--- config.mk ---
export PLATFORM = asap7
export DESIGN_NAME = qeciphy_rx_align_ctrl_flat
export DESIGN_NICKNAME = d
export VERILOG_FILES = /design/src/rtl/qeciphy_pkg.sv /design/src/rtl/qeciphy_rx_align_ctrl_if.sv /design/src/rtl/qeciphy_rx_faw_monitor.sv /design/src/rtl/qeciphy_rx_align_ctrl.sv /design/src/flat_wrapper.sv
export SDC_FILE = /design/constraint.sdc
export NUM_CORES = 1
export LEC_CHECK = 0
export ABC_AREA = 1
export BUFFER_PORTS_ARGS = -buffer_cell BUFx2_ASAP7_75t_R
export CAP_MARGIN = 20
export CORE_UTILIZATION = 30
export CORNER = TC
export CTS_BUF_LIST = BUFx4_ASAP7_75t_R BUFx8_ASAP7_75t_R BUFx16f_ASAP7_75t_R
export CTS_CLUSTER_DIAMETER = 20
export DETAILED_ROUTE_END_ITERATION = 8
export PLACE_DENSITY = 0.52
export SYNTH_ARGS = -nofsm -noshare
export SYNTH_HDL_FRONTEND = slang
export SYNTH_SLANG_ARGS = --single-unit
--- constraint.sdc ---
# times in ps, capacitances in fF
create_clock -name clk_i -period 350 [get_ports clk_i]
set_clock_uncertainty 10 [all_clocks]
set_input_delay 35 -clock clk_i [delete_from_list [all_inputs] [get_ports clk_i]]
set_output_delay 35 -clock clk_i [all_outputs]
set_load 3 [all_outputs]
--- src/rtl/qeciphy_pkg.sv ---
// Shared types and helpers for the QECIPHY RX alignment supervisor.
// Latency: n/a (declarations only).
// Backpressure: n/a.
//
// Contents: one-hot state enum for the RX align controller, the FAW
// pattern and its detector (is_faw), and a counter-width helper.
package qeciphy_pkg;

  typedef enum logic [5:0] {
    ST_IDLE       = 6'b000001,
    ST_HOLD       = 6'b000010,
    ST_WAIT_ALIGN = 6'b000100,
    ST_LOCKED     = 6'b001000,
    ST_RETRY      = 6'b010000,
    ST_FAILED     = 6'b100000
  } qeciphy_rx_align_ctrl_fsm_t;

  // Frame alignment word inserted periodically by the far-end TX.
  localparam logic [63:0] FAW_WORD = 64'hA5C3_0F96_5A3C_F069;

  localparam int RETRY_CNT_W = 4;

  function automatic logic is_faw(input logic [63:0] word);
    return word == FAW_WORD;
  endfunction

  // $clog2 of a count, never narrower than one bit.
  function automatic int cnt_width(input int n);
    return (n > 1) ? $clog2(n) : 1;
  endfunction

endpackage

--- src/rtl/qeciphy_rx_align_ctrl_if.sv ---
// Bundles the aligner-facing and status signals of the RX align controller.
// Latency: n/a (wiring only).
// Backpressure: none; all signals are levels or free-running data.
//
// Ports: enable_i, aligned_i, tdata_64b_i flow into the controller;
// dp_rst_n_o, rx_locked_o, rx_error_o, retry_count_o, realign_count_o
// flow out. master = driving side (PHY top/aligner), slave = controller.
interface qeciphy_rx_align_ctrl_if;
  logic        enable_i;
  logic        aligned_i;
  logic [63:0] tdata_64b_i;
  logic        dp_rst_n_o;
  logic        rx_locked_o;
  logic        rx_error_o;
  logic [3:0]  retry_count_o;
  logic [15:0] realign_count_o;

  modport master (
    output enable_i, aligned_i, tdata_64b_i,
    input  dp_rst_n_o, rx_locked_o, rx_error_o, retry_count_o, realign_count_o
  );

  modport slave (
    input  enable_i, aligned_i, tdata_64b_i,
    output dp_rst_n_o, rx_locked_o, rx_error_o, retry_count_o, realign_count_o
  );
endinterface

--- src/rtl/qeciphy_rx_faw_monitor.sv ---
// Tracks FAW periodicity while locked and flags loss of alignment.
// Latency: loss is combinational from the gap/miss counters and faw_hit.
// Backpressure: none; counts every cycle while en is high.
//
// Ports: clk, rst_n (async active-low), en (high only in LOCKED; low
// clears both counters so LOCKED entry starts from zero), faw_hit
// (registered FAW detect), loss (MISS_THRESHOLD consecutive empty periods).
module qeciphy_rx_faw_monitor
  import qeciphy_pkg::*;
#(
  parameter int FAW_PERIOD     = 64,
  parameter int MISS_THRESHOLD = 4
) (
  input  logic clk,
  input  logic rst_n,
  input  logic en,
  input  logic faw_hit,
  output logic loss
);

  localparam int GAP_W  = cnt_width(FAW_PERIOD);
  localparam int MISS_W = cnt_width(MISS_THRESHOLD);
  localparam logic [GAP_W-1:0]  GAP_LAST  = GAP_W'(FAW_PERIOD - 1);
  localparam logic [MISS_W-1:0] MISS_LAST = MISS_W'(MISS_THRESHOLD - 1);

  logic [GAP_W-1:0]  gap_cnt;
  logic [MISS_W-1:0] miss_cnt;
  logic              period_end;

  assign period_end = (gap_cnt == GAP_LAST);

  // The miss that would bring the count up to the threshold is flagged
  // directly, so the miss counter never has to hold the threshold itself.
  // A hit landing on the last gap cycle still counts as a hit.
  assign loss = en && !faw_hit && period_end && (miss_cnt == MISS_LAST);

  always_ff @(posedge clk or negedge rst_n) begin
    if (!rst_n) begin
      gap_cnt  <= '0;
      miss_cnt <= '0;
    end else if (!en || faw_hit) begin
      gap_cnt  <= '0;
      miss_cnt <= '0;
    end else if (period_end) begin
      gap_cnt  <= '0;
      miss_cnt <= loss ? '0 : miss_cnt + 1'b1;
    end else begin
      gap_cnt  <= gap_cnt + 1'b1;
    end
  end

endmodule

--- src/rtl/qeciphy_rx_align_ctrl.sv ---
// RX 32b->64b aligner supervisor: reset sequencing, lock wait, FAW-based
// loss detection, bounded realignment retries.
// Latency: enable/aligned/loss act on the next clk_i edge; FAW detect adds 1.
// Backpressure: none; outputs are status levels.
//
// Ports: clk_i, rst_n_i (async active-low), bus (slave modport of
// qeciphy_rx_align_ctrl_if). Optional macro QECIPHY_RX_ALIGN_STATS_EN
// builds the saturating realign_count_o counter; without it the port is 0.
module qeciphy_rx_align_ctrl
  import qeciphy_pkg::*;
#(
  parameter int RST_HOLD_CYCLES = 16,
  parameter int LOCK_TIMEOUT    = 1024,
  parameter int FAW_PERIOD      = 64,
  parameter int MISS_THRESHOLD  = 4,
  parameter int MAX_RETRIES     = 7
) (
  input logic                    clk_i,
  input logic                    rst_n_i,
  qeciphy_rx_align_ctrl_if.slave bus
);

  localparam int HOLD_W = cnt_width(RST_HOLD_CYCLES);
  localparam int WAIT_W = cnt_width(LOCK_TIMEOUT);
  localparam logic [HOLD_W-1:0]      HOLD_LAST = HOLD_W'(RST_HOLD_CYCLES - 1);
  localparam logic [WAIT_W-1:0]      WAIT_LAST = WAIT_W'(LOCK_TIMEOUT - 1);
  localparam logic [RETRY_CNT_W-1:0] RETRY_LIM = RETRY_CNT_W'(MAX_RETRIES);

  qeciphy_rx_align_ctrl_fsm_t state, state_next;

  logic [HOLD_W-1:0]      hold_cnt;
  logic [WAIT_W-1:0]      wait_cnt;
  logic [RETRY_CNT_W-1:0] retry_cnt;
  logic [RETRY_CNT_W-1:0] retry_inc;
  logic                   faw_hit;
  logic                   loss;
  logic                   dp_rst_n_d;
  logic                   dp_rst_n_q;

  assign retry_inc = (retry_cnt == '1) ? retry_cnt : retry_cnt + 1'b1;

  always_ff @(posedge clk_i or negedge rst_n_i) begin
    if (!rst_n_i) begin
      faw_hit <= 1'b0;
    end else begin
      faw_hit <= is_faw(bus.tdata_64b_i) && bus.aligned_i;
    end
  end

  qeciphy_rx_faw_monitor #(
    .FAW_PERIOD     (FAW_PERIOD),
    .MISS_THRESHOLD (MISS_THRESHOLD)
  ) u_faw_monitor (
    .clk     (clk_i),
    .rst_n   (rst_n_i),
    .en      (state == ST_LOCKED),
    .faw_hit (faw_hit),
    .loss    (loss)
  );

  always_ff @(posedge clk_i or negedge rst_n_i) begin
    if (!rst_n_i) begin
      state <= ST_IDLE;
    end else begin
      state <= state_next;
    end
  end

  always_comb begin
    state_next = state;
    if (!bus.enable_i) begin
      state_next = ST_IDLE;
    end else begin
      case (state)
        ST_IDLE:       state_next = ST_HOLD;
        ST_HOLD:       if (hold_cnt == HOLD_LAST) state_next = ST_WAIT_ALIGN;
        ST_WAIT_ALIGN: begin
          if (bus.aligned_i)              state_next = ST_LOCKED;
          else if (wait_cnt == WAIT_LAST) state_next = ST_RETRY;
        end
        // Aligner dropping lock and FAW loss both lead to RETRY; the
        // aligned_i check needs no FAW history so it acts at once.
        ST_LOCKED:     if (!bus.aligned_i || loss) state_next = ST_RETRY;
        ST_RETRY:      state_next = (retry_inc >= RETRY_LIM) ? ST_FAILED : ST_HOLD;
        ST_FAILED:     state_next = ST_FAILED;
        default:       state_next = ST_IDLE;
      endcase
    end
  end

  // Datapath reset is released only while waiting for or holding lock; it is
  // registered from the next state so it toggles with the state change.
  assign dp_rst_n_d = (state_next == ST_WAIT_ALIGN) || (state_next == ST_LOCKED);

  always_ff @(posedge clk_i or negedge rst_n_i) begin
    if (!rst_n_i) begin
      dp_rst_n_q <= 1'b0;
      hold_cnt   <= '0;
      wait_cnt   <= '0;
      retry_cnt  <= '0;
    end else begin
      dp_rst_n_q <= dp_rst_n_d;
      hold_cnt   <= (state == ST_HOLD) ? hold_cnt + 1'b1 : '0;
      wait_cnt   <= (state == ST_WAIT_ALIGN) ? wait_cnt + 1'b1 : '0;
      if (state_next == ST_IDLE) begin
        retry_cnt <= '0;
      end else if (state == ST_RETRY) begin
        retry_cnt <= retry_inc;
      end
    end
  end

  assign bus.dp_rst_n_o    = dp_rst_n_q;
  assign bus.rx_locked_o   = (state == ST_LOCKED);
  assign bus.rx_error_o    = (state == ST_FAILED);
  assign bus.retry_count_o = retry_cnt;

`ifdef QECIPHY_RX_ALIGN_STATS_EN
  logic [15:0] realign_cnt;

  always_ff @(posedge clk_i or negedge rst_n_i) begin
    if (!rst_n_i) begin
      realign_cnt <= '0;
    end else if ((state == ST_LOCKED) && (state_next == ST_RETRY) && (realign_cnt != '1)) begin
      realign_cnt <= realign_cnt + 1'b1;
    end
  end

  assign bus.realign_count_o = realign_cnt;
`else
  assign bus.realign_count_o = '0;
`endif

endmodule

--- src/flat_wrapper.sv ---
// flat-port wrapper written by rule: the top's interface ports become plain ports
module qeciphy_rx_align_ctrl_flat import qeciphy_pkg::*;
#(
  parameter int RST_HOLD_CYCLES = 16,
  parameter int LOCK_TIMEOUT    = 1024,
  parameter int FAW_PERIOD      = 64,
  parameter int MISS_THRESHOLD  = 4,
  parameter int MAX_RETRIES     = 7
)
  (clk_i, rst_n_i, bus_enable_i, bus_aligned_i, bus_tdata_64b_i, bus_dp_rst_n_o, bus_rx_locked_o, bus_rx_error_o, bus_retry_count_o, bus_realign_count_o);
  qeciphy_rx_align_ctrl_if bus_i ();
  input logic clk_i;
  input logic rst_n_i;
  input wire logic [$bits(bus_i.enable_i)-1:0] bus_enable_i;
  input wire logic [$bits(bus_i.aligned_i)-1:0] bus_aligned_i;
  input wire logic [$bits(bus_i.tdata_64b_i)-1:0] bus_tdata_64b_i;
  output wire logic [$bits(bus_i.dp_rst_n_o)-1:0] bus_dp_rst_n_o;
  output wire logic [$bits(bus_i.rx_locked_o)-1:0] bus_rx_locked_o;
  output wire logic [$bits(bus_i.rx_error_o)-1:0] bus_rx_error_o;
  output wire logic [$bits(bus_i.retry_count_o)-1:0] bus_retry_count_o;
  output wire logic [$bits(bus_i.realign_count_o)-1:0] bus_realign_count_o;
  assign bus_i.enable_i = bus_enable_i;
  assign bus_i.aligned_i = bus_aligned_i;
  assign bus_i.tdata_64b_i = bus_tdata_64b_i;
  assign bus_dp_rst_n_o = bus_i.dp_rst_n_o;
  assign bus_rx_locked_o = bus_i.rx_locked_o;
  assign bus_rx_error_o = bus_i.rx_error_o;
  assign bus_retry_count_o = bus_i.retry_count_o;
  assign bus_realign_count_o = bus_i.realign_count_o;
  qeciphy_rx_align_ctrl #(.RST_HOLD_CYCLES(RST_HOLD_CYCLES), .LOCK_TIMEOUT(LOCK_TIMEOUT), .FAW_PERIOD(FAW_PERIOD), .MISS_THRESHOLD(MISS_THRESHOLD), .MAX_RETRIES(MAX_RETRIES)) u_core (.clk_i(clk_i), .rst_n_i(rst_n_i), .bus(bus_i));
endmodule
==> run_results.csv, run 1 <==
group,metric,value,unit
critical_path,path_class,"flip-flop to output port",
critical_path,endpoint_kind,"output port",
synthesis,synth-seq-cells,34,
clock_tree,path_clk_slew,22,ps
critical_path,slowest_delay,87,ps
power_and_ir_drop,ir_drop,1.37,mV
floorplan,dieWidth,12.2,um
global_route,grt_pass1_vias,2287,
critical_path,crit_chain,"NAND2x2 > NOR2x2 > NAND2x1 > INVx1 > BUFx2",
timing,rsz0062_at_grt,"false",
synthesis,yosys.area.top_type_share,0.415,
timing,fin_hold_ws,3.95,ps
floorplan,rows,37,
global_route,use_m2,0.108,
detailed_routing,ant_nets,0,
critical_path,cp_data_required_time,305,ps
timing,tns,0,ps
layout,layout.nets,423,
layout,stdcell_area,40.7,sq um
global_route,grt_max_degree,18,
clock_tree,postCtsSetupRepairBufs,0,
floorplan,die_area,148,sq um
detailed_routing,first_pass_iters,3,
global_route,grt_overflow,0,
layout,area_delta_synth_final,31.1,%
floorplan,die_h,12.2,um
synthesis,yosysUniqueCellTypes,31,
synthesis,synthCells,237,
placed_design,place_congestion,0.530,
synthesis,netlist_area,31.0,sq um
detailed_routing,vias,2295,
timing,tightest_slew,78.6,ps
min_path,min_path_type,"primary input to flip-flop",
clock_tree,post_cts_resized,0,
placed_design,place_area,39.5,sq um
clock_tree,cts_buffers,5,
clock_tree,ctsHoldBuffers,5,
clock_tree,clk_path_buf_depth,2,
detailed_routing,avgRoutedWirePerCell,1.43,um
floorplan,initial_core_util,0.308,
critical_path,crit_path_start_kind,"flip-flop",
synthesis,avgSynthCellArea,0.131,sq um
floorplan,core_area,101,sq um
global_route,m4_usage,0.0444,
synthesis,synthTopCellsByArea,"DFFASRHQNx1, NAND2x1, NOR2x1",
min_path,min_from,"bus_enable_i",
detailed_routing,viasPerCell,5.34,
clock_tree,cts_tree,"done",
critical_path,critPathArrivalTime,265,ps
clock_tree,htree_num_levels,2,
timing,maxSlewHeadroom,0.754,
global_route,grt.m3_usage,0.0871,
synthesis,ys_seq_area_frac,0.415,
detailed_routing,first_iter_violations,35,
timing,setup_viol,0,
placed_design,place_ws,83.1,ps
clock_tree,clk_latency,55,ps
critical_path,cp-startpoint,"u_core.state[4]",
placed_design,port_buffers,74,
power_and_ir_drop,power_density,4510,mW/mm^2
layout,final_core_util,0.403,
critical_path,path_max_fanout,5,
placed_design,hpwl,518,um
synthesis,synth_top_area_cell,"DFFASRHQNx1",
timing,finalCriticalPeriod,310,ps
clock_tree,cts.sinks,34,
global_route,grt_usage,0.0523,
critical_path,slowest_stage,"DFFASRHQNx1",
timing,maxSlewViolCount,0,
detailed_routing,wl,616,um
synthesis,yosys_warnings,1,
timing,setup_slack,39.8,ps
flow_run,cap_violations,0,
timing,hold_viol_final,0,
critical_path,reg2reg_from,"u_core.state[4]",
clock_tree,cts-root-buf,"BUFx4",
timing,max_freq,3220,MHz
run_status,status,"finished, final reports clean",
layout,layout-drive-gt1-share,0.315,
power_and_ir_drop,p_leak,26.7,nW
floorplan,ios,91,
layout,mostFrequentLayoutCells,"BUFx2, INVx1, DFFASRHQNx1, TIEHIx1",
detailed_routing,drc,0,
layout,layout_commonest_cell,"BUFx2",
layout,diodes,0,
global_route,grt_pass1_wl,1.00,mm
timing,fin_crit_sh,0.886,
global_route,grt.busiest_layer,"M2",
[logic make-up after synthesis]
kind of cell | Yosys count | share of synthesized area
compound gates | 27 | 0.0945
xor+xnor | 1 | 0.00517
buf+inv | 53 | 0.0935
flops | 34 | 0.415
other cells | 2 | 0.00282
simple gates | 120 | 0.389
[metrics by stage]
step	total power, W	std cells
floorplan	0.0000901	285
global placement	0.000104	417
detailed placement	0.000104	417
CTS	0.000185	430
global route	0.000190	430
finish	0.000183	430
[flip-flops by register name, indices dropped and copies added, names as in the netlist]
register	cells
u_core.bus.dp_rst_n_o	1
u_core.bus.retry_count_o	4
u_core.faw_hit	1
u_core.hold_cnt	4
u_core.state	6
u_core.u_faw_monitor.gap_cnt	6
u_core.u_faw_monitor.miss_cnt	2
u_core.wait_cnt	10
[synthesized netlist by cell type (all sizes together)]
cell	n
DFFASRHQN	34
AOI21	7
NAND2	30
OR3	9
NOR2	29
NOR3	5
BUF	17
OR4	5
NAND3	6
INV	36
AND4	8
AND3	21
AO21	6
OA211	1
AND2	6
OA21	6
TIELO	1
XOR2	1
AO22	1
OAI21	5
OR2	1
AOI22	1
TIEHI	1
[per-layer routing]
layer,vias to the layer above,routed length [um]
M7,-,0
M6,0,0
M5,0,35
M4,39,88
M3,132,256
M2,1187,236
M1,937,-
[area by class of cell]
| type | instances | area [sq um] |
|---|---|---|
| inverter | 36 | 1.59 |
| multi-input combinational | 148 | 15.1 |
| timing repair buffer | 80 | 5.85 |
| clock inverter | 1 | 0.0583 |
| tap | 74 | 2.16 |
| tie | 50 | 2.19 |
| fill | 570 | 60.2 |
| clock buffer | 7 | 0.787 |
| sequential | 34 | 12.9 |
[where the power goes]
part	total (W)	internal (W)	leakage, nW	switching [W]
clock network	0.0000801	0.0000410	1.01	0.0000391
registers	0.0000666	0.0000651	4.84	0.00000144
logic	0.0000365	0.0000163	20.9	0.0000202
total	0.000183	0.000122	26.7	0.0000607
[worst max-delay path: cells and delay by family (launching register included)]
family,cells,cell delay [ps]
and+or+nand+nor,3,69
buffers and inverters,2,54
DFF,1,87
[final timing paths]
path,endpoint,slack [ps],cells past startpoint
worst max-delay path,bus_rx_locked_o,40,5
worst min register to register,u_core.hold_cnt[3],48,1
max in group asynchronous,u_core.hold_cnt[3],257,5
worst min-delay path,u_core.state[0],4,3
worst max register to register,u_core.bus.retry_count_o[1],83,7
min in group asynchronous,u_core.state[0],8,4
Power figures use the tool's default switching activity.
==> run 2, diff against run 1 <==
--- a/config.mk
+++ b/config.mk
@@ -13,7 +13,7 @@
 export CTS_BUF_LIST = BUFx4_ASAP7_75t_R BUFx8_ASAP7_75t_R BUFx16f_ASAP7_75t_R
 export CTS_CLUSTER_DIAMETER = 20
 export DETAILED_ROUTE_END_ITERATION = 8
-export PLACE_DENSITY = 0.52
+export PLACE_DENSITY_LB_ADDON = 0.12
 export SYNTH_ARGS = -nofsm -noshare
 export SYNTH_HDL_FRONTEND = slang
 export SYNTH_SLANG_ARGS = --single-unit
==> run_results.csv, run 2 (same netlist as run 1, synthesis figures left out) <==
group,metric,value,unit
placed_design,port_buffers,74,
detailed_routing,first_pass_iters,2,
timing,maxSlewHeadroom,0.783,
timing,rsz0062_at_grt,"false",
layout,layout-drive-gt1-share,0.313,
timing,setup_viol,0,
timing,fin_crit_sh,0.889,
critical_path,endpoint,"bus_rx_locked_o",
placed_design,hpwl,523,um
power_and_ir_drop,power_density,4380,mW/mm^2
critical_path,cp-startpoint,"u_core.state[4]",
layout,diodes,0,
floorplan,dieWidth,12.2,um
critical_path,reg2reg_from,"u_core.state[4]",
clock_tree,cts_tree,"done",
critical_path,path_class,"flip-flop to output port",
floorplan,initial_core_util,0.308,
detailed_routing,viasPerCell,5.40,
placed_design,place_congestion,0.541,
global_route,grt_pass1_vias,2388,
timing,tns,0,ps
clock_tree,clk_latency,55,ps
clock_tree,cts_buffers,5,
flow_run,cap_violations,0,
critical_path,crit_path_start_kind,"flip-flop",
clock_tree,postCtsSetupRepairBufs,0,
power_and_ir_drop,ir_drop,1.46,mV
floorplan,core_area,101,sq um
layout,largest_reg_flops,10,
detailed_routing,avgRoutedWirePerCell,1.45,um
critical_path,ff2ff_setup_slack,82,ps
clock_tree,cts-root-buf,"BUFx4",
layout,layout.nets,423,
clock_tree,clk_path_buf_depth,2,
global_route,grt_max_degree,21,
layout,largestRegisters,"u_core.wait_cnt: 10 flops, u_core.state: 6 flops, u_core.u_faw_monitor.gap_cnt: 6 flops",
floorplan,die_h,12.2,um
layout,stdcell_area,40.6,sq um
detailed_routing,ant_nets,0,
timing,hold_viol_final,0,
critical_path,critPathArrivalTime,266,ps
detailed_routing,vias,2317,
placed_design,place_area,39.5,sq um
floorplan,ios,91,
floorplan,rows,37,
placed_design,place_ws,84.7,ps
critical_path,endpoint_kind,"output port",
clock_tree,cts.sinks,34,
run_status,status,"finished, final reports clean",
global_route,grt_pass1_wl,1.02,mm
global_route,grt_usage,0.0530,
layout,mostFrequentLayoutCells,"BUFx2, INVx1, DFFASRHQNx1, TIEHIx1",
min_path,min_path_type,"primary input to flip-flop",
detailed_routing,drc,0,
floorplan,die_area,148,sq um
clock_tree,htree_num_levels,2,
timing,tightest_slew,69.3,ps
layout,layout_commonest_cell,"BUFx2",
timing,maxSlewViolCount,0,
global_route,grt_overflow,0,
timing,max_freq,3210,MHz
layout,area_delta_synth_final,30.8,%
timing,finalCriticalPeriod,311,ps
clock_tree,path_clk_slew,20,ps
critical_path,path_max_fanout,5,
timing,setup_slack,38.9,ps
layout,top_register,"u_core.wait_cnt",
critical_path,reg2regPathDepth,7,
power_and_ir_drop,p_leak,26.6,nW
critical_path,worstReg2RegEnd,"u_core.bus.retry_count_o[1]",
critical_path,cp_data_required_time,305,ps
detailed_routing,wl,621,um
detailed_routing,first_iter_violations,61,
[run 2: worst min-delay path by stage]
stage / from / end / slack, ps / depth (start not counted)
global route: bus_enable_i / u_core.state[0] / 4 / 3
detailed placement: rst_n_i / u_core.u_faw_monitor.gap_cnt[5] / 36 / 1
finish: bus_enable_i / u_core.state[0] / 5 / 3
global placement: rst_n_i / u_core.u_faw_monitor.gap_cnt[5] / 36 / 1
floorplan: rst_n_i / u_core.state[0] / -2 / 0
CTS: bus_enable_i / u_core.state[0] / 4 / 3
[run 2: critical path: stages (launching register included)]
cell	delay (ps)
DFFASRHQNx1	87
NAND2x2	26
NOR2x2	23
NAND2x1	21
INVx1	23
BUFx2	31
[run 2: layout make-up]
type / count / area, sq um
clock buffer: 6 / 0.685
clock inverter: 1 / 0.0729
fill: 564 / 60.3
inverter: 36 / 1.59
multi-input combinational: 148 / 15.1
sequential: 34 / 12.9
tap: 74 / 2.16
tie: 50 / 2.19
timing repair buffer: 80 / 5.85
[run 2: timing repair]
item,in CTS,in global routing
hold buffers,5,0
endpoints found under the hold margin,19,0
resized for setup,0,0
[run 2: power by group]
group	internal, W	switching (W)	total, W	leakage [nW]
sequential	0.0000652	0.00000145	0.0000666	4.84
combinational	0.0000163	0.0000201	0.0000365	20.9
clock	0.0000365	0.0000382	0.0000747	0.912
total	0.000118	0.0000598	0.000178	26.6
[run 2: routing by layer]
metal,global-route usage,routed length [um],vias up
M2,0.105,226,1186
M1,-,-,936
M6,0,0,0
M4,0.0313,59,61
M5,0.0354,62,0
M3,0.0932,272,134
M7,0,0,-
[run 2: per-stage QoR]
| stage | total power, W | util | instances | hold WS [ps] |
|---|---|---|---|---|
| 3_5_place_dp | 0.000104 | 0.391 | 417 | 36.4 |
| 3_3_place_gp | 0.000104 | 0.391 | 417 | 35.9 |
| 2_1_floorplan | 0.0000901 | - | 285 | -1.67 |
| 5_1_grt | 0.000186 | 0.402 | 429 | 4.22 |
| 4_1_cts | 0.000180 | 0.402 | 429 | 4.05 |
| 6_report | 0.000178 | 0.402 | 429 | 4.58 |
==> run 3, diff against run 2 <==
--- a/config.mk
+++ b/config.mk
@@ -5,7 +5,6 @@
 export SDC_FILE = /design/constraint.sdc
 export NUM_CORES = 1
 export LEC_CHECK = 0
-export ABC_AREA = 1
 export BUFFER_PORTS_ARGS = -buffer_cell BUFx2_ASAP7_75t_R
 export CAP_MARGIN = 20
 export CORE_UTILIZATION = 30
==> run_results.csv, run 3 <==
group,metric,value,unit
run_status,status,"finished, final reports clean",
clock_tree,clk_latency,55,ps
layout,layout-drive-gt1-share,0.379,
timing,tightest_slew,154,ps
synthesis,ys.flop_type,"DFFASRHQNx1",
synthesis,synth-seq-cells,34,
detailed_routing,vias,2222,
timing,rsz0062_at_grt,"false",
layout,layout_commonest_cell,"BUFx2",
synthesis,yosys_warnings,1,
synthesis,synthArstFlopShare,1.00,
global_route,grt_max_degree,35,
placed_design,port_buffers,74,
clock_tree,htree_num_levels,2,
synthesis,avgSynthCellArea,0.139,sq um
layout,largest_reg_flops,10,
floorplan,rows,35,
layout,final_core_util,0.413,
clock_tree,path_clk_slew,20,ps
detailed_routing,wl,597,um
detailed_routing,viasPerCell,5.67,
critical_path,critPathArrivalTime,261,ps
floorplan,initial_core_util,0.311,
detailed_routing,ant_nets,0,
layout,top_register,"u_core.wait_cnt",
detailed_routing,wl_m2,229,um
min_path,min_path_type,"primary input to asynchronous set/reset pin",
clock_tree,cts-root-buf,"BUFx4",
clock_tree,post_cts_resized,0,
timing,fin_hold_ws,7.79,ps
detailed_routing,m4_length,109,um
flow_run,cap_violations,0,
critical_path,path_max_fanout,9,
critical_path,cp_data_required_time,305,ps
floorplan,die_area,138,sq um
floorplan,ios,91,
critical_path,slowest_delay,87,ps
placed_design,dp.cells,379,
power_and_ir_drop,p_leak,25.5,nW
power_and_ir_drop,ir_drop,1.25,mV
detailed_routing,avgRoutedWirePerCell,1.52,um
synthesis,synthCells,205,
synthesis,ys_top_cells_by_count,"DFFASRHQNx1, AND3x1, INVx1, BUFx2, AND4x1",
power_and_ir_drop,total_power,0.000166,W
floorplan,core_area,91.3,sq um
placed_design,place_congestion,0.550,
synthesis,ys_seq_area_frac,0.453,
floorplan,dieWidth,11.7,um
detailed_routing,first_pass_iters,2,
power_and_ir_drop,power_density,4410,mW/mm^2
synthesis,synth.most_common_cell,"DFFASRHQNx1",
layout,multi_input_area,13.1,sq um
clock_tree,cts_tree,"done",
timing,maxSlewViolCount,0,
layout,area_delta_synth_final,32.6,%
clock_tree,cts_buffers,5,
layout,layout.nets,390,
global_route,grt_pass1_vias,2272,
synthesis,synth_top_area_cell,"DFFASRHQNx1",
timing,max_freq,3270,MHz
detailed_routing,route.m3.wl,232,um
placed_design,hpwl,487,um
timing,maxSlewHeadroom,0.519,
critical_path,reg2regPathDepth,5,
critical_path,crit_path_start_kind,"flip-flop",
synthesis,netlist_area,28.4,sq um
synthesis,yosysUniqueCellTypes,27,
layout,stdcell_count,392,
timing,fin_crit_sh,0.875,
layout,fillers,504,
detailed_routing,drc,0,
timing,finalCriticalPeriod,306,ps
layout,diodes,0,
floorplan,die_h,11.7,um
critical_path,path_class,"flip-flop to output port",
synthesis,synthTopCellsByArea,"DFFASRHQNx1, AND3x1, AND4x1",
timing,hold_viol_final,0,
timing,setup_viol,0,
global_route,grt_overflow,0,
global_route,grt_pass1_wl,976,um
synthesis,yosys.area.top_type_share,0.453,
critical_path,endpoint_kind,"output port",
layout,largestRegisters,"u_core.wait_cnt: 10 flops, u_core.state: 6 flops, u_core.u_faw_monitor.gap_cnt: 6 flops",
layout,mostFrequentLayoutCells,"BUFx2, DFFASRHQNx1, TIEHIx1",
clock_tree,clk_path_buf_depth,2,
timing,tns,0,ps
critical_path,slowest_stage,"DFFASRHQNx1",
clock_tree,cts.sinks,34,
layout,seq_area,12.9,sq um
global_route,grt_usage,0.0545,
detailed_routing,first_iter_violations,59,
critical_path,crit_chain,"AND4x1 > AND3x1 > BUFx2",
## run 3: repair_timing
| item | in CTS | in global routing |
|---|---|---|
| setup buffers | 0 | 0 |
| endpoints found under the hold margin | 38 | 0 |
| hold buffers | 6 | 0 |
## run 3: critical path: cells and delay by family, from the launching register on
family                 cells  cell delay, ps
flip-flops                 1              87
AND/OR/NAND/NOR            2              85
buffers and inverters      1              34
## run 3: kinds of logic (layout without fill, tap and decap cells)
group,after synthesis,after routing,share of synthesized area
buffers and inverters,41,110,0.0835
AND/OR/NAND/NOR,98,98,0.325
AO/OA/AOI/OAI,23,23,0.0953
flip-flops,34,34,0.453
XOR/XNOR,7,7,0.0395
other,2,50,0.00308
## run 3: area by class of cell
class                      instances  area share
tap                               70      0.0541
multi-input combinational        128       0.347
inverter                          22      0.0255
clock buffer                       5      0.0135
timing repair buffer              81       0.157
sequential                        34       0.342
clock inverter                     2     0.00309
tie                               50      0.0580
## run 3: worst paths after layout
kind | endpoint | from | slack, ps
min in group clk_i | u_core.state[5] | bus_enable_i | 12
worst max-delay path | bus_rx_locked_o | u_core.state[4] | 44
max in group asynchronous | u_core.state[0] | rst_n_i | 254
worst min register to register | u_core.wait_cnt[9] | u_core.wait_cnt[9] | 60
worst min-delay path | u_core.bus.retry_count_o[0] | rst_n_i | 8
worst max register to register | u_core.bus.dp_rst_n_o | u_core.wait_cnt[0] | 51
## run 3: metrics by stage
stage	setup WS (ps)	area, sq um
6_report	43.9	37.7
3_5_place_dp	53.3	36.7
2_1_floorplan	64.3	30.5
3_3_place_gp	57.5	36.7
5_1_grt	35.3	37.7
4_1_cts	42.7	37.7
## run 3: power by group
part / switching [W] / total (W) / internal (W) / leakage (nW)
registers: 0.00000235 / 0.0000676 / 0.0000652 / 4.84
clock network: 0.0000372 / 0.0000646 / 0.0000273 / 0.699
logic: 0.0000173 / 0.0000343 / 0.0000169 / 20.0
## run 3: layer usage
metal  up-vias  share of wire  track usage
M1         894              -            -
M4          25           0.18       0.0555
M5           0          0.042       0.0203
M2        1161           0.38        0.107
M7           -              0            0
M3         142           0.39       0.0900
M6           0              0            0
